File: config.mk
export PLATFORM = ihp-sg13g2
export DESIGN_NAME = uart_byte_tx
export DESIGN_NICKNAME = d
export VERILOG_FILES = /design/src/rtl/uart_byte_tx.sv
export SDC_FILE = /design/constraint.sdc
export NUM_CORES = 1
export LEC_CHECK = 0
export BUFFER_PORTS_ARGS = -buffer_cell sg13g2_buf_2
export CAP_MARGIN = 40
export CORE_ASPECT_RATIO = 0.5
export CORE_MARGIN = 25
export CORE_UTILIZATION = 50
export DETAILED_ROUTE_END_ITERATION = 8
export PLACE_DENSITY = 0.7
export SLEW_MARGIN = 20
export SYNTH_ARGS = -nofsm -noshare
export SYNTH_HDL_FRONTEND = slang
export SYNTH_SLANG_ARGS = --single-unit
File: constraint.sdc
create_clock -name clk -period 1.5 [get_ports clk]
set_input_delay 0.15 -clock clk [delete_from_list [all_inputs] [get_ports clk]]
set_output_delay 0.15 -clock clk [all_outputs]
set_load 0.02 [all_outputs]
File: src/rtl/uart_byte_tx.sv
// uart_byte_tx: 8N1 UART transmitter with a fixed 50 MHz baud divisor table.
// A single-cycle send_en starts a frame; data and baud select are latched at
// acceptance, so the inputs may change freely while the frame is on the line.
module uart_byte_tx (
  input  logic       clk,
  input  logic       rst_n,
  input  logic       send_en,
  input  logic [7:0] data_byte,
  input  logic [2:0] baud_set,
  output logic       rs232_tx,
  output logic       tx_done,
  output logic       uart_busy
);

  typedef enum logic [1:0] {
    IDLE  = 2'd0,
    START = 2'd1,
    DATA  = 2'd2,
    STOP  = 2'd3
  } state_t;

  // Bit period is DIV+1 clk cycles at 50 MHz. Unused selects fall back to 9600.
  localparam logic [15:0] DIV_9600   = 16'd5207;
  localparam logic [15:0] DIV_19200  = 16'd2603;
  localparam logic [15:0] DIV_38400  = 16'd1301;
  localparam logic [15:0] DIV_57600  = 16'd867;
  localparam logic [15:0] DIV_115200 = 16'd433;

  function automatic logic [15:0] baud_div(input logic [2:0] sel);
    case (sel)
      3'd0:    return DIV_9600;
      3'd1:    return DIV_19200;
      3'd2:    return DIV_38400;
      3'd3:    return DIV_57600;
      3'd4:    return DIV_115200;
      default: return DIV_9600;
    endcase
  endfunction

  state_t      state_q,   state_d;
  logic [15:0] cnt_q,     cnt_d;
  logic [2:0]  bit_idx_q, bit_idx_d;
  logic [7:0]  data_q,    data_d;
  logic [15:0] div_q,     div_d;
  logic        tx_q,      tx_d;
  logic        busy_q,    busy_d;
  logic        done_q,    done_d;

  logic        bit_end;
  logic [2:0]  bit_idx_inc;

  assign bit_end     = (cnt_q == div_q);
  assign bit_idx_inc = bit_idx_q + 3'd1;

  // Next-state and next-output logic; every registered output is computed here
  // and then captured in the state register so the line never glitches.
  always_comb begin
    // NOTE: every signal gets a default first so no path leaves it unassigned,
    // which would otherwise infer a latch.
    state_d   = state_q;
    cnt_d     = cnt_q;
    bit_idx_d = bit_idx_q;
    data_d    = data_q;
    div_d     = div_q;
    tx_d      = tx_q;
    busy_d    = busy_q;
    done_d    = 1'b0;

    case (state_q)
      IDLE: begin
        tx_d   = 1'b1;
        busy_d = 1'b0;
        if (send_en) begin
          state_d   = START;
          data_d    = data_byte;
          div_d     = baud_div(baud_set);
          cnt_d     = 16'd0;
          bit_idx_d = 3'd0;
          tx_d      = 1'b0;
          busy_d    = 1'b1;
        end
      end

      START: begin
        if (bit_end) begin
          state_d   = DATA;
          cnt_d     = 16'd0;
          bit_idx_d = 3'd0;
          tx_d      = data_q[0];
        end else begin
          cnt_d = cnt_q + 16'd1;
        end
      end

      DATA: begin
        if (bit_end) begin
          cnt_d = 16'd0;
          if (bit_idx_q == 3'd7) begin
            state_d = STOP;
            tx_d    = 1'b1;
          end else begin
            bit_idx_d = bit_idx_inc;
            tx_d      = data_q[bit_idx_inc];
          end
        end else begin
          cnt_d = cnt_q + 16'd1;
        end
      end

      STOP: begin
        if (bit_end) begin
          state_d = IDLE;
          cnt_d   = 16'd0;
          busy_d  = 1'b0;
          done_d  = 1'b1;
        end else begin
          cnt_d = cnt_q + 16'd1;
        end
      end

      default: begin
        state_d = IDLE;
        cnt_d   = 16'd0;
        tx_d    = 1'b1;
        busy_d  = 1'b0;
      end
    endcase
  end

  // State register: all state, including the line driver, on the rising edge.
  always_ff @(posedge clk or negedge rst_n) begin
    if (!rst_n) begin
      state_q   <= IDLE;
      cnt_q     <= 16'd0;
      bit_idx_q <= 3'd0;
      data_q    <= 8'h00;
      div_q     <= DIV_9600;
      tx_q      <= 1'b1;
      busy_q    <= 1'b0;
      done_q    <= 1'b0;
    end else begin
      // NOTE: non-blocking assignments so every register samples the values
      // from before this edge, independent of statement order.
      state_q   <= state_d;
      cnt_q     <= cnt_d;
      bit_idx_q <= bit_idx_d;
      data_q    <= data_d;
      div_q     <= div_d;
      tx_q      <= tx_d;
      busy_q    <= busy_d;
      done_q    <= done_d;
    end
  end

  assign rs232_tx  = tx_q;
  assign uart_busy = busy_q;
  assign tx_done   = done_q;

endmodule

File: ihp-sg13g2_excerpts/config.mk
# Some lines of ihp-sg13g2/config.mk
# The design's config.mk overrides what is set with ?=.
export DONT_USE_CELLS += \
sg13g2_lgcp_1 \
sg13g2_sighold \
sg13g2_slgcp_1 \
sg13g2_dfrbp_2
export MIN_ROUTING_LAYER    ?= Metal2
export MAX_ROUTING_LAYER    ?= Metal5
File: ihp-sg13g2_excerpts/tech.lef
# Some lines of ihp-sg13g2/lef/sg13g2_tech.lef
LAYER Metal1
  TYPE ROUTING ;
  DIRECTION HORIZONTAL ;
  PITCH 0.42 ;
  WIDTH 0.16 ;
END Metal1
LAYER Metal2
  TYPE ROUTING ;
  DIRECTION VERTICAL ;
  PITCH 0.48 ;
  WIDTH 0.20 ;
END Metal2
LAYER Metal3
  TYPE ROUTING ;
  DIRECTION HORIZONTAL ;
  PITCH 0.42 ;
  WIDTH 0.20 ;
END Metal3
LAYER Metal4
  TYPE ROUTING ;
  DIRECTION VERTICAL ;
  PITCH 0.48 ;
  WIDTH 0.20 ;
END Metal4
LAYER Metal5
  TYPE ROUTING ;
  DIRECTION HORIZONTAL ;
  PITCH 0.42 ;
  WIDTH 0.20 ;
END Metal5
# Some lines of ihp-sg13g2/lef/sg13g2_stdcell.lef
SITE CoreSite
  CLASS CORE ;
  SIZE 0.48 BY 3.78 ;
END CoreSite
File: ihp-sg13g2_excerpts/setRC.tcl
# Some lines of ihp-sg13g2/setRC.tcl
# kohm/um and pF/um, for estimates until the routed wires are extracted.
set_layer_rc -layer Metal2 -resistance 2.53519E-03 -capacitance 1.69121E-04
set_layer_rc -layer Metal3 -resistance 1.54329E-03 -capacitance 1.82832E-04
set_layer_rc -layer Metal4 -resistance 6.31424E-04 -capacitance 1.66454E-04
set_layer_rc -layer Metal5 -resistance 6.84051E-04 -capacitance 8.57431E-05
set_wire_rc -signal -resistance 2.07259E-03 -capacitance 1.73072E-04
set_wire_rc -clock -resistance 2.48603E-03 -capacitance 1.44812E-04
File: ihp-sg13g2_excerpts/cells.lib
/* Parts of the Liberty data used for synthesis and timing (excerpt, values as in the source).
   Cells: for some kinds of gate, the type with the most total area after synthesis of run 1. Some
   cells of the worst setup path after synthesis of run 1 are included. Delay tables are given for
   some arcs of that path, cut to the rows and columns near its slews and loads. Where several
   tables fit an arc's edges, the slowest sets its delay; tables that set no delay on this path are
   left out. The other tables are samples, cut to their first index points. Everything else is left
   out. */
/* ihp-sg13g2/lib/sg13g2_stdcell_typ_1p20V_25C.lib */
library (sg13g2_stdcell_typ_1p20V_25C) {
  delay_model : table_lookup;
  capacitive_load_unit (1,pf);
  leakage_power_unit : "1pW";
  time_unit : "1ns";
  voltage_unit : "1V";
  input_threshold_pct_fall : 50;
  input_threshold_pct_rise : 50;
  nom_temperature : 25;
  nom_voltage : 1.2;
  output_threshold_pct_fall : 50;
  output_threshold_pct_rise : 50;
  slew_lower_threshold_pct_fall : 20;
  slew_lower_threshold_pct_rise : 20;
  slew_upper_threshold_pct_fall : 80;
  slew_upper_threshold_pct_rise : 80;
  operating_conditions (sg13g2_stdcell_typ_1p20V_25C) {
    process : 1;
    temperature : 25;
    voltage : 1.2;
  }
  lu_table_template (TIMING_DELAY_7x7ds1) {
    variable_1 : input_net_transition;
    variable_2 : total_output_net_capacitance;
  }
  power_lut_template (passive_POWER_7x1ds1) {
    variable_1 : input_transition_time;
  }
  cell (sg13g2_a221oi_1) {
    area : 14.5152;
    pin (Y) {
      direction : "output";
      function : "!((A1*A2)+(B1*B2)+C1)";
      timing () {
        related_pin : "B1";
        timing_sense : negative_unate;
        timing_type : combinational;
        when : "(A1 * !A2 * B2 * !C1)";
        cell_rise (TIMING_DELAY_7x7ds1) {
          index_1 ("0.0186, 0.0966");
          index_2 ("0.001, 0.0234, 0.039");
          values ( \
            "0.0954356, 0.296232, 0.433787", \
            "0.122105, 0.32595, 0.464102" \
          );
        }
      }
    }
    pin (A1) {
      direction : "input";
      capacitance : 0.00296655;
    }
    pin (A2) {
      direction : "input";
      capacitance : 0.00300247;
    }
    pin (B1) {
      direction : "input";
      capacitance : 0.00292453;
    }
    pin (B2) {
      direction : "input";
      capacitance : 0.00302059;
    }
    pin (C1) {
      direction : "input";
      capacitance : 0.0028559;
    }
  }
  cell (sg13g2_and2_1) {
    area : 9.072;
    pin (X) {
      direction : "output";
      function : "(A*B)";
      timing () {
        related_pin : "A";
        timing_sense : positive_unate;
        timing_type : combinational;
        cell_rise (TIMING_DELAY_7x7ds1) {
          index_1 ("0.174, 0.3294, 0.6408");
          index_2 ("0.001, 0.0234, 0.039");
          values ( \
            "0.119611, 0.190195, 0.234048", \
            "0.149466, 0.222967, 0.266575", \
            "0.189275, 0.270038, 0.31354" \
          );
        }
      }
    }
    pin (A) {
      direction : "input";
      capacitance : 0.00254256;
    }
    pin (B) {
      direction : "input";
      capacitance : 0.00253612;
    }
  }
  cell (sg13g2_dfrbpq_1) {
    area : 48.9888;
    cell_leakage_power : 510.516;
    pin (Q) {
      direction : "output";
      function : "IQ";
      timing () {
        related_pin : "CLK";
        timing_sense : non_unate;
        timing_type : rising_edge;
        cell_rise (TIMING_DELAY_7x7ds1) {
          index_1 ("0.0186, 0.0966");
          index_2 ("0.0234, 0.039");
          values ( \
            "0.221556, 0.264872", \
            "0.259702, 0.303134" \
          );
        }
      }
    }
    pin (CLK) {
      direction : "input";
      capacitance : 0.00276968;
      internal_power () {
        rise_power (passive_POWER_7x1ds1) {
          index_1 ("0.0186, 0.0966, 0.174");
          values ( \
            "0.0110468, 0.0106605, 0.0106869" \
          );
        }
      }
    }
    pin (D) {
      direction : "input";
      capacitance : 0.00141962;
    }
    pin (RESET_B) {
      direction : "input";
      capacitance : 0.00508666;
    }
    ff (IQ,IQN) {
      clear : "RESET_B'";
      clocked_on : "CLK";
      next_state : "D";
    }
  }
  cell (sg13g2_inv_2) {
    area : 7.2576;
    pin (Y) {
      direction : "output";
      function : "!(A)";
      timing () {
        related_pin : "A";
        timing_sense : negative_unate;
        timing_type : combinational;
        cell_fall (TIMING_DELAY_7x7ds1) {
          index_1 ("0.0966, 0.174");
          index_2 ("0.001, 0.0468");
          values ( \
            "0.0342181, 0.117249", \
            "0.0429622, 0.15119" \
          );
        }
      }
    }
    pin (A) {
      direction : "input";
      capacitance : 0.00567488;
    }
  }
  cell (sg13g2_mux2_1) {
    area : 18.144;
    cell_leakage_power : 246.339;
    pin (X) {
      direction : "output";
      function : "(!S*A0)+(S*A1)";
      timing () {
        related_pin : "S";
        timing_sense : negative_unate;
        timing_type : combinational;
        when : "(A0 * !A1)";
        cell_fall (TIMING_DELAY_7x7ds1) {
          index_1 ("0.0186, 0.0966, 0.174");
          index_2 ("0.001, 0.0234, 0.039");
          values ( \
            "0.138607, 0.204684, 0.240811", \
            "0.171992, 0.237997, 0.274246", \
            "0.193266, 0.259153, 0.295551" \
          );
        }
      }
    }
    pin (A0) {
      direction : "input";
      capacitance : 0.00278055;
    }
    pin (A1) {
      direction : "input";
      capacitance : 0.00288461;
    }
    pin (S) {
      direction : "input";
      capacitance : 0.00505031;
    }
  }
  cell (sg13g2_nor4_2) {
    area : 21.7728;
    pin (Y) {
      direction : "output";
      function : "!(A+B+C+D)";
      timing () {
        related_pin : "A";
        timing_sense : negative_unate;
        timing_type : combinational;
        cell_rise (TIMING_DELAY_7x7ds1) {
          index_1 ("0.0186, 0.0966");
          index_2 ("0.001, 0.0468");
          values ( \
            "0.111204, 0.386114", \
            "0.13666, 0.41212" \
          );
        }
      }
    }
    pin (A) {
      direction : "input";
      capacitance : 0.00575888;
    }
    pin (B) {
      direction : "input";
      capacitance : 0.00571716;
    }
    pin (C) {
      direction : "input";
      capacitance : 0.00567206;
    }
    pin (D) {
      direction : "input";
      capacitance : 0.00553397;
    }
  }
  cell (sg13g2_o21ai_1) {
    area : 9.072;
    cell_leakage_power : 126.64;
    pin (Y) {
      direction : "output";
      function : "!((A1+A2)*B1)";
    }
    pin (A1) {
      direction : "input";
      capacitance : 0.00337155;
    }
    pin (A2) {
      direction : "input";
      capacitance : 0.0033406;
    }
    pin (B1) {
      direction : "input";
      capacitance : 0.00320963;
    }
  }
}
# Word level (Yosys, flattened, before mapping)
# Cells that the tools add are included.
# W data, S select, Z words.
# totals
word_cells	62
reg_bits	48
inputBits	14
out_inout_bits	3
# op_classes
n_reduce_logical	9
addsub	2
n_mux	27
n_lt_le_gt_ge	1
eq_ne	15
# ops
operator	n
$pmux W13 S4	1
$mux W16	2
$pmux W16 S2	1
$add A16 B1 Y16 const B	1
$eq A16 B16 Y1	1
$mux W3	4
$ne A2 B2 Y1 const B	6
$mux W2	5
$reduce_and A5 Y1	2
$mux W1	9
$pmux W3 S3	1
$pmux W2 S4	1
$eq A3 B2 Y1 const B	2
$eq A3 B3 Y1 const B	2
$eq A2 B2 Y1 const B	2
$lt A3 B4 Y1 const B	1
$reduce_and A2 Y1	2
$add A3 B1 Y3 const B	1
$bmux W1 S3	1
$eq A3 B1 Y1 const B	1
$pmux W1 S3	1
$reduce_and A3 Y1	1
$reduce_bool A3 Y1	1
$reduce_or A3 Y1	1
4 further kinds	4

# Longest topological paths before layout
# Gate-level depths: netlist of run 1.
# depth
ltp_word	6
ltp_mapped	7

# Worst setup path before layout of run 1
# Ideal clock, no wire load.
# synth_timing
kind	register -> register
start	register cnt_q[0]
end	register tx_q, in the netlist rs232_tx
setup_time_ns	0.139
path_stages_with_launch	7
required_time_ns	1.361
path_slack_ns	0.204
synth_period_minus_slack_ns	1.296
arrival_ns	1.157
path_cell_list	dfrbpq_1 inv_2 or4_1 nor4_2 and2_1 mux2_1 a221oi_1
# synth_via
elab_chain_cells	3
elab_cells_between_ends	4
cone_classes	3 x eq/ne; 1 x reduce/logical
# synth_rtl
item	line_no	rtl
from (decl)	41	logic [15:0] cnt_q, cnt_d;
from (signal assigned)	145	cnt_q <= cnt_d;
$eq A16 B16 Y1 *	52	assign bit_end = (cnt_q == div_q);
$ne A2 B2 Y1 (no source line)	n/a	
$reduce_and A3 Y1 (no source line) *	n/a	
to (signal assigned)	149	tx_q <= tx_d;
to (decl)	45	logic tx_q, tx_d;
# Mark *: on every way between the ends. The rest lies on a longest branch, timed or not.
# A chain may end at the register's enable or synchronous reset.

# Worst setup path in the final report of run 1
# layout_timing
start	register cnt_q[8]
end	register tx_q, in the netlist rs232_tx
# The elaborated chain is that of the path after synthesis.

# Cells and area after synthesis of run 1, for the excerpt's cell types
# synth_cells_by_type
lib_cell	n	area_um2
dfrbpq_1	42	2057.5
mux2_1	12	217.7
o21ai_1	20	181.4
and2_1	9	81.6
nor4_2	2	43.5
a221oi_1	2	29.0
inv_2	1	7.3
other types (24)	148	1407.7
total	236	4025.9

# Cell delays on the worst setup path before layout of run 1
# Ideal clock, no wire load.
# synth_launch
kind	register -> register
launch_clk_at_ns	0.0000
# synth_arcs
lib_cell	arc	edge_in_out	in_slew_ns	output_load_pF	cell_delay_ns	t_out_ns
dfrbpq_1	CLK to Q	rise to rise	0.0000	0.0257	0.2189	0.2189
inv_2	A to Y	rise to fall	0.1124	0.0026	0.0390	0.2579
or4_1	A to X	fall to fall	0.0259	0.0058	0.2075	0.4654
nor4_2	A to Y	fall to rise	0.0511	0.0231	0.2546	0.7200
and2_1	A to X	rise to rise	0.2534	0.0112	0.1677	0.8877
mux2_1	S to X	rise to fall	0.0642	0.0029	0.1638	1.0516
a221oi_1	B1 to Y	fall to rise	0.0362	0.0014	0.1051	1.1567
# synth_path_end
arrival_ns	1.1567
required_time_ns	1.3608
path_slack_ns	0.2041

==> results of run 1 <==
sequential cells by signal, indices dropped and copies added, names as in the netlist:
name,flops
bit_idx_q,3
cnt_q,16
data_q,8
div_q,10
rs232_tx,1
state_q,2
tx_done,1
uart_busy,1
stage by stage:
stage	TNS, ps	power, uW	hold WS [ps]	util
5_1_grt	-40.2	2920	82.2	0.583
4_1_cts	0	2790	95.5	0.581
3_3_place_gp	0	2290	283	0.560
2_1_floorplan	0	2160	247	-
6_report	0	2790	109	0.583
3_5_place_dp	0	2310	292	0.560
routing by layer:
metal	vias up	share of wire	wire length, microns	GRT usage
Metal1	950	-	-	-
Metal2	816	0.52	3500	0.120
Metal3	35	0.46	3070	0.0783
Metal4	0	0.023	156	0.00115
Metal5	-	0	0	0
cell usage in the layout, fill, tap and decap left out, drive strengths merged, types with 7 or more instances in the layout:
| cell type | synthesis | final |
|---|---|---|
| nor2b | 9 | 9 |
| nand4 | 8 | 8 |
| buf | 5 | 46 |
| and2 | 9 | 9 |
| nand2 | 24 | 24 |
| inv | 18 | 24 |
| mux2 | 12 | 12 |
| nor2 | 16 | 16 |
| o21ai | 20 | 20 |
| xnor2 | 7 | 7 |
| dfrbpq | 42 | 42 |
| a21oi | 15 | 15 |
| nand3 | 12 | 12 |
kinds of logic after synthesis:
group / after synthesis / synth area share
and+or+nand+nor: 97 / 0.223
AOI/OAI and AO/OA: 48 / 0.119
DFF: 42 / 0.511
buffers and inverters: 23 / 0.0365
xor gates and xnor gates: 13 / 0.0469
muxes: 13 / 0.0635
area by class of cell:
| class | count | area [sq um] |
|---|---|---|
| Clock buffer | 9 | 131 |
| Clock inverter | 6 | 32.7 |
| Fill cell | 414 | 3180 |
| Inverter | 18 | 99.8 |
| Multi-Input combinational cell | 171 | 1820 |
| Sequential cell | 42 | 2060 |
| Timing Repair Buffer | 37 | 305 |
path summary, 6_finish.rpt:
kind                                      start                    end  slack (ps)
setup / recovery           cnt_q[8]$_DFFE_PN0P_   rs232_tx$_DFFE_PN1P_          70
hold / removal                            rst_n  data_q[4]$_DFFE_PN0P_         110
setup reg to reg           cnt_q[8]$_DFFE_PN0P_   rs232_tx$_DFFE_PN1P_          70
hold reg to reg            div_q[4]$_DFFE_PN1P_   div_q[4]$_DFFE_PN1P_         300
max in group asynchronous                 rst_n  cnt_q[14]$_DFFE_PN0P_         890
min in group clk                   data_byte[1]  data_q[1]$_DFFE_PN0P_         110
power by group through the flow:
| stage | registers [uW] | logic (uW) | clock network (uW) |
|---|---|---|---|
| 6_report | 1910 | 385 | 490 |
| 5_1_grt | 1950 | 430 | 546 |
| 4_1_cts | 1910 | 382 | 499 |
| 3_5_place_dp | 1930 | 380 | 0 |
| 3_3_place_gp | 1920 | 369 | 0 |
| 2_1_floorplan | 1890 | 277 | 0 |
synthesized netlist by cell type, drive strengths merged:
cell type and instances:
dfrbpq 42, nand2 24, o21ai 20, inv 18, nor2 16, a21oi 15, mux2 12, nand3 12
and2 9, nor2b 9, nand4 8, xnor2 7, a22oi 6, nand3b 6, xor2 6, a21o 5
buf 5, nor4 4, nand2b 3, a221oi 2, and4 2, nor3 2, and3 1, mux4 1
or4 1
timing repair:
action | 4_1_cts | 5_1_grt
setup endpoints to repair | 0 | 5
gates resized for setup | 0 | 2
hold endpoints to repair | 0 | 0
setup buffers | 0 | 1
==> results.json, run 1 <==
{
  "power_switching_uw": 591,
  "htreeDepth": 3,
  "stdcell_count": 283,
  "worst_slack_ps": 71.9,
  "port_buffers": 16,
  "cts_root_buffer": "buf_4",
  "ys_top_cells_by_area": "dfrbpq_1 51%, mux2_1 5.4%, o21ai_1 4.5%, nand2_1 4.1%, a21oi_1 3.2%",
  "clkPwrFrac": 0.176,
  "numCtsBuffers": 9,
  "synth_cells": 236,
  "drv_fanout": 0,
  "combPwrFrac": 0.138,
  "status": "finished, final reports clean",
  "clock-sinks": 42,
  "clkSlewWorstSetupHoldPaths_ps": 50,
  "clkLatencyLatePin_ps": 230,
  "io_pins": 17,
  "slew-limit-headroom": 0.860,
  "min_period_ps": 1430,
  "taps": 0,
  "holdCritPathClass": "in2async",
  "drive_gt1_frac": 0.127,
  "dr.pass1.iters": 4,
  "fin_area_sq_um": 4450,
  "start_util": 0.527,
  "path_buf_inv": 1,
  "n_antenna_cell": 0,
  "switching_share": 0.212,
  "vias": 1801,
  "dieArea_sq_um": 20100,
  "drc": 0,
  "synth_top_area_frac": 0.511,
  "antenna_left": 0,
  "die_x_microns": 177,
  "hold_violations": 0,
  "yosysTopAreaCell": "dfrbpq_1",
  "cp_max_fo": 7,
  "synth_cell_type_count": 31,
  "antenna_found_initial": 0,
  "cp-start-kind": "register",
  "post-route-period-util": 0.952,
  "cp.depth": 7,
  "avgSynthCellArea_sq_um": 17.1,
  "r2r_cells": 7,
  "cp_slowest_cell": "dfrbpq_1",
  "cts_buffer_depth": 2,
  "dp_cells": 267,
  "holdBufCountCts": 0,
  "place_ws_ps": 61.2,
  "place_area_sq_um": 4270,
  "p_leak_uw": 0.218,
  "grt_pass1_vias": 1837,
  "nets": 293,
  "worst_pin_slew_ps": 351,
  "avgRoutedWirePerCell_microns": 23.8,
  "grt_pass1_wl_mm": 11.0,
  "area_growth_pct": 10.5,
  "timing.fmax_ghz": 0.700,
  "peakVddDrop_mv": 4.75,
  "grt_max_degree": 9,
  "drt-total-wl_mm": 6.73,
  "p_seq_frac": 0.686,
  "ys_ff_latch": 42,
  "seq_area_frac_synth": 0.511,
  "crit_arrival_ps": 1510,
  "grtUsageTotal": 0.0485,
  "die_h_microns": 113,
  "yosys_warnings": 1,
  "core_area_sq_um": 7640,
  "path_class": "reg2reg",
  "cts_tree": "built",
  "gp_congestion": 0.462,
  "setup_violations": 0,
  "path_cells": "xnor2_1 -> nand4_1 -> nor4_2 -> buf_2 -> and2_1 -> mux2_1 -> a221oi_1",
  "skew_ps": 7.36,
  "place_hpwl_mm": 5.16,
  "rows": 16,
  "max_stage_delay_ps": 260,
  "worstPathRequired_ps": 1590,
  "finalMaxSlewViolations": 0,
  "internal_power_uw": 2200,
  "drv_cap": 0,
  "grt-ovfl-total": 0,
  "vias_per_cell": 6.36,
  "synth_area_sq_um": 4030,
  "syn_nets": 250,
  "drt-initial-drc-count": 124,
  "cp-end-kind": "register",
  "power.density_nw_per_um2": 627,
  "critPathTopFamily": "simple AND/OR/NAND/NOR gates"
}
Note: power is estimated with default switching activity, not from simulation.
==> inputs of run 2 (changes only) <==
- CORE_UTILIZATION: 50 -> 40
- PLACE_DENSITY: 0.7 -> unset
- clock period: 1.5 -> 1.2 ns (I/O delays scaled with it)
==> results.json, run 2 (synthesized netlist as in run 1, its figures left out) <==
{
  "cp-start-kind": "register",
  "setup_violations": 19,
  "cts_tree": "built",
  "cp-end-kind": "register",
  "drc": 0,
  "final_common_cell": "buf_1",
  "nets": 333,
  "p_leak_uw": 0.318,
  "hold_violations": 0,
  "taps": 0,
  "metal3_length_mm": 3.07,
  "dr_wl_metal4_microns": 180,
  "avgRoutedWirePerCell_microns": 22.1,
  "finalMaxSlewViolations": 0,
  "place_area_sq_um": 4560,
  "core_area_sq_um": 9600,
  "place_hpwl_mm": 5.39,
  "die_h_microns": 121,
  "htreeDepth": 3,
  "top_register": "cnt_q",
  "rows": 18,
  "dieArea_sq_um": 23200,
  "reg2reg_to": "rs232_tx$_DFFE_PN1P_",
  "r2r_cells": 7,
  "port_buffers": 16,
  "antenna_found_initial": 0,
  "rsz0062_at_grt": "true",
  "worstPathRequired_ps": 1240,
  "endpoint": "rs232_tx$_DFFE_PN1P_",
  "drt-total-wl_mm": 7.17,
  "peakVddDrop_mv": 7.71,
  "drive_gt1_frac": 0.204,
  "rrSetupSlack_ps": -60,
  "drv_cap": 0,
  "cts_root_buffer": "buf_8",
  "area_growth_pct": 24.1,
  "worst_pin_slew_ps": 362,
  "holdCritPathClass": "in2reg",
  "grt_pass1_wl_mm": 11.8,
  "path_class": "reg2reg",
  "timing.fmax_ghz": 0.792,
  "cts_buffer_depth": 2,
  "cp_max_fo": 4,
  "crit_arrival_ps": 1300,
  "final_cell_mix": "45 x buf_1, 34 x dfrbpq_1, 28 x buf_2",
  "min_period_ps": 1260,
  "top_regs": "cnt_q: 16 flops, div_q: 10 flops, data_q: 8 flops",
  "grt-ovfl-total": 0,
  "die_x_microns": 192,
  "drt-initial-drc-count": 86,
  "vias_per_cell": 5.84,
  "fin_area_sq_um": 5000,
  "status": "finished, violations left",
  "clkLatencyLatePin_ps": 170,
  "antenna_left": 0,
  "regToRegStartpoint": "div_q[4]$_DFFE_PN1P_",
  "post-route-period-util": 1.05,
  "hold_path_depth": 2,
  "grt_pass1_vias": 2004,
  "io_pins": 17,
  "vias": 1892,
  "power.density_nw_per_um2": 785,
  "clkSlewWorstSetupHoldPaths_ps": 30,
  "numCtsBuffers": 9,
  "worstHoldStart": "data_byte[5]",
  "n_antenna_cell": 0,
  "gp_congestion": 0.453,
  "largest_reg_flops": 16,
  "dr.pass1.iters": 4,
  "start_util": 0.419,
  "wl_metal2_mm": 3.92,
  "drv_fanout": 0,
  "grtUsageTotal": 0.0442,
  "place_ws_ps": -80.2,
  "slew-limit-headroom": 0.855,
  "startpoint": "div_q[4]$_DFFE_PN1P_",
  "grt_max_degree": 9,
  "clock-sinks": 42,
  "skew_ps": 3.60,
  "worst_slack_ps": -63.3,
  "violations": "negative setup slack"
}
## run 2: layout make-up
cell class,count,area [sq um]
multi-input combinational,171,1880
fill,546,4610
clock inverter,6,32.7
inverter,18,99.8
clock buffer,10,220
sequential,42,2070
timing repair buffer,77,691
## run 2: critical path, cell delays in order (launching register included)
cell and delay (ps):
dfrbpq_2 190, xor2_1 100, nand4_1 140, nor4_2 170, buf_2 150, and2_1 110, mux2_1 160, a221oi_1 110
## run 2: repair_timing
item / in CTS / in global routing
cloned: 0 / 0
gates resized for setup: 17 / 9
pin swaps: 17 / 12
setup buffers: 6 / 3
hold buffers: 0 / 0
endpoints found under the setup margin: 20 / 23
## run 2: per-stage QoR
stage | utilization | total power (uW) | setup TNS (ps) | hold WS (ps) | std cells
after floorplan | - | 2710 | -83.1 | 217 | 236
after global placement | 0.474 | 2930 | -324 | 291 | 299
after detailed placement | 0.474 | 2940 | -867 | 301 | 299
after CTS | 0.512 | 3930 | -167 | 126 | 321
after global routing | 0.520 | 4090 | -3070 | 118 | 324
final | 0.520 | 3920 | -613 | 138 | 324
## run 2: power by group
| group | switching [uW] | total (uW) | internal (uW) |
|---|---|---|---|
| clock | 382 | 958 | 575 |
| sequential | 124 | 2350 | 2220 |
| combinational | 314 | 616 | 302 |
## run 2: layer usage
layer | track usage | part of all wire | vias to the layer above
Metal4 | 0 | 0.025 | 0
Metal3 | 0.0683 | 0.43 | 26
Metal5 | 0 | 0 | -
Metal2 | 0.115 | 0.55 | 833
Metal1 | - | - | 1033
## run 2: worst min path at each step
stage / to
floorplan: bit_idx_q[0]$_DFFE_PN0P_
global placement: div_q[7]$_DFFE_PN0P_
detailed placement: div_q[7]$_DFFE_PN0P_
CTS: data_q[5]$_DFFE_PN0P_
global route: data_q[5]$_DFFE_PN0P_
finish: data_q[5]$_DFFE_PN0P_
==> inputs of run 3 (changes only) <==
- ABC_AREA: unset -> 1
- MAX_ROUTING_LAYER: unset -> Metal4
==> results.json, run 3 <==
{
  "antenna_found_initial": 0,
  "clock-sinks": 42,
  "synth_common_cells": "42 x dfrbpq_1, 41 x inv_1, 37 x nand2_1",
  "drive_gt1_frac": 0.177,
  "dp_cells": 329,
  "top_register": "cnt_q",
  "status": "finished, violations left",
  "final_common_cell": "buf_1",
  "power.density_nw_per_um2": 1060,
  "synth.most_common_cell": "dfrbpq_1",
  "regToRegStartpoint": "cnt_q[2]$_DFFE_PN0P_",
  "cts_root_buffer": "buf_8",
  "start_util": 0.416,
  "clkSlewWorstSetupHoldPaths_ps": 30,
  "ys_top_cells_by_area": "dfrbpq_1 52%, o21ai_1 7.6%, nand2_1 6.8%, inv_1 5.6%, nor2_1 5.5%",
  "finalPower_uw": 5300,
  "rows": 18,
  "regArea_sq_um": 2060,
  "synth_cell_type_count": 24,
  "cts_tree": "built",
  "dr.pass1.iters": 4,
  "synth_area_sq_um": 3950,
  "die_x_microns": 191,
  "n_antenna_cell": 0,
  "numCtsBuffers": 9,
  "worst_pin_slew_ps": 234,
  "setup_violations": 19,
  "stdcell_count": 350,
  "die_h_microns": 120,
  "grtUsageTotal": 0.0694,
  "nets": 360,
  "synth_ff_type": "dfrbpq_1",
  "grt-ovfl-total": 0,
  "crit_arrival_ps": 1350,
  "area_growth_pct": 26.1,
  "final_cell_mix": "46 x buf_1, 45 x inv_1, 38 x dfrbpq_1",
  "clkLatencyLatePin_ps": 170,
  "finalMaxSlewViolations": 0,
  "drv_fanout": 0,
  "tns_ps": -848,
  "yosysTopAreaCell": "dfrbpq_1",
  "avgRoutedWirePerCell_microns": 22.5,
  "core_area_sq_um": 9500,
  "top_regs": "cnt_q: 16 flops, div_q: 10 flops, data_q: 8 flops",
  "drc": 0,
  "rsz0062_at_grt": "true",
  "path_class": "reg2reg",
  "final_util": 0.524,
  "slew-limit-headroom": 0.907,
  "skew_ps": 2.62,
  "gp_congestion": 0.604,
  "synth_top_area_frac": 0.521,
  "vias": 2039,
  "drt-initial-drc-count": 106,
  "startpoint": "cnt_q[2]$_DFFE_PN0P_",
  "antenna_left": 0,
  "cts_buffer_depth": 2,
  "grt_pass1_vias": 2155,
  "metal3_length_mm": 3.34,
  "io_pins": 17,
  "holdCritPathClass": "in2reg",
  "reg2reg_to": "cnt_q[13]$_DFFE_PN0P_",
  "rrSetupSlack_ps": -90,
  "r2r_cells": 10,
  "holdBufCountCts": 0,
  "dr_wl_metal4_microns": 188,
  "fillers": 530,
  "syn_nets": 278,
  "ys_ff_latch": 42,
  "cp_max_fo": 5,
  "htreeDepth": 3,
  "taps": 0,
  "port_buffers": 16,
  "hold_violations": 0,
  "seq_area_frac_synth": 0.521,
  "p_leak_uw": 0.314,
  "grt_max_degree": 9,
  "yosys_warnings": 1,
  "avgSynthCellArea_sq_um": 15.0,
  "post-route-period-util": 1.07,
  "largest_reg_flops": 16,
  "wl_metal2_mm": 4.36,
  "drv_cap": 0,
  "timing.fmax_ghz": 0.776,
  "drt-total-wl_mm": 7.89,
  "min_period_ps": 1290,
  "violations": "negative setup slack",
  "cp-start-kind": "register",
  "peakVddDrop_mv": 57.6,
  "endpoint": "cnt_q[13]$_DFFE_PN0P_",
  "dieArea_sq_um": 22900,
  "grt_pass1_wl_mm": 12.9,
  "hold_slack_ps": 112,
  "cp-end-kind": "register",
  "worst_slack_ps": -88.4,
  "place_hpwl_mm": 6.14,
  "synth_cells": 264,
  "vias_per_cell": 5.83,
  "worstPathRequired_ps": 1260,
  "multi_input_area_sq_um": 1740
}
## run 3: cell types whose count changed after synthesis, sizes merged, moves of 5 or more
cell | before | now
nand3 | 12 | 19
and2 | 9 | 2
nand2 | 24 | 39
xor2 | 6 | 0
inv | 18 | 41
nor3 | 2 | 9
o21ai | 20 | 33
nor2b | 9 | 2
nor2 | 16 | 31
a21oi | 15 | 9
nand3b | 6 | 1
mux2 | 12 | 7
## run 3: per-stage QoR
step	worst slack (ps)	cell area [sq um]
after floorplan	-17.7	3960
after global placement	-191	4490
after detailed placement	-190	4490
after CTS	-36.1	4850
after global routing	-194	4980
final	-88.4	4980
## run 3: cells by family after synthesis
group           after synthesis  synth area share
compound gates               47             0.112
flops                        42             0.521
simple gates                119             0.254
xor+xnor                      5            0.0184
buf+inv                      44            0.0629
mux                           7            0.0321
## run 3: per-layer routing
metal	GRT usage	up-vias	part of all wire
Metal1	-	1082	-
Metal2	0.130	901	0.55
Metal3	0.0755	56	0.42
Metal4	0.000803	0	0.024
Metal5	-	-	0
## run 3: layout make-up
cell class	instances	area share
timing repair buffer	74	0.141
clock buffer	9	0.0426
clock inverter	6	0.00655
multi-input combinational	178	0.349
inverter	41	0.0470
sequential	42	0.414
## run 3: timing repair
action	CTS	global route
setup buffers	3	3
pin swaps	8	8
setup endpoints to repair	23	24
gates resized for setup	20	12
## run 3: worst min-delay path by stage
stage            startpoint                     to  slack (ps)  cells after the start
2_1_floorplan   baud_set[1]  div_q[11]$_DFFE_PN0P_         200                      1
6_report       data_byte[0]  data_q[0]$_DFFE_PN0P_         110                      3
4_1_cts        data_byte[0]  data_q[0]$_DFFE_PN0P_         100                      3
3_3_place_gp   data_byte[0]  data_q[0]$_DFFE_PN0P_         290                      3
3_5_place_dp   data_byte[0]  data_q[0]$_DFFE_PN0P_         290                      3
5_1_grt        data_byte[0]  data_q[0]$_DFFE_PN0P_         100                      3
## run 3: where the power goes
| part | switching, uW | internal (uW) |
|---|---|---|
| clock | 368 | 565 |
| sequential | 183 | 2520 |
| combinational | 881 | 784 |
## run 3: critical path, cell delays in order, from the launching register on
cell and delay [ps]:
dfrbpq_2 190, nand2_2 60, nor2_2 80, nand4_1 140, nor3_2 110, nand4_1 110, buf_2 110, nor3_2 160
buf_1 110, nand3b_1 70, nand2_1 40
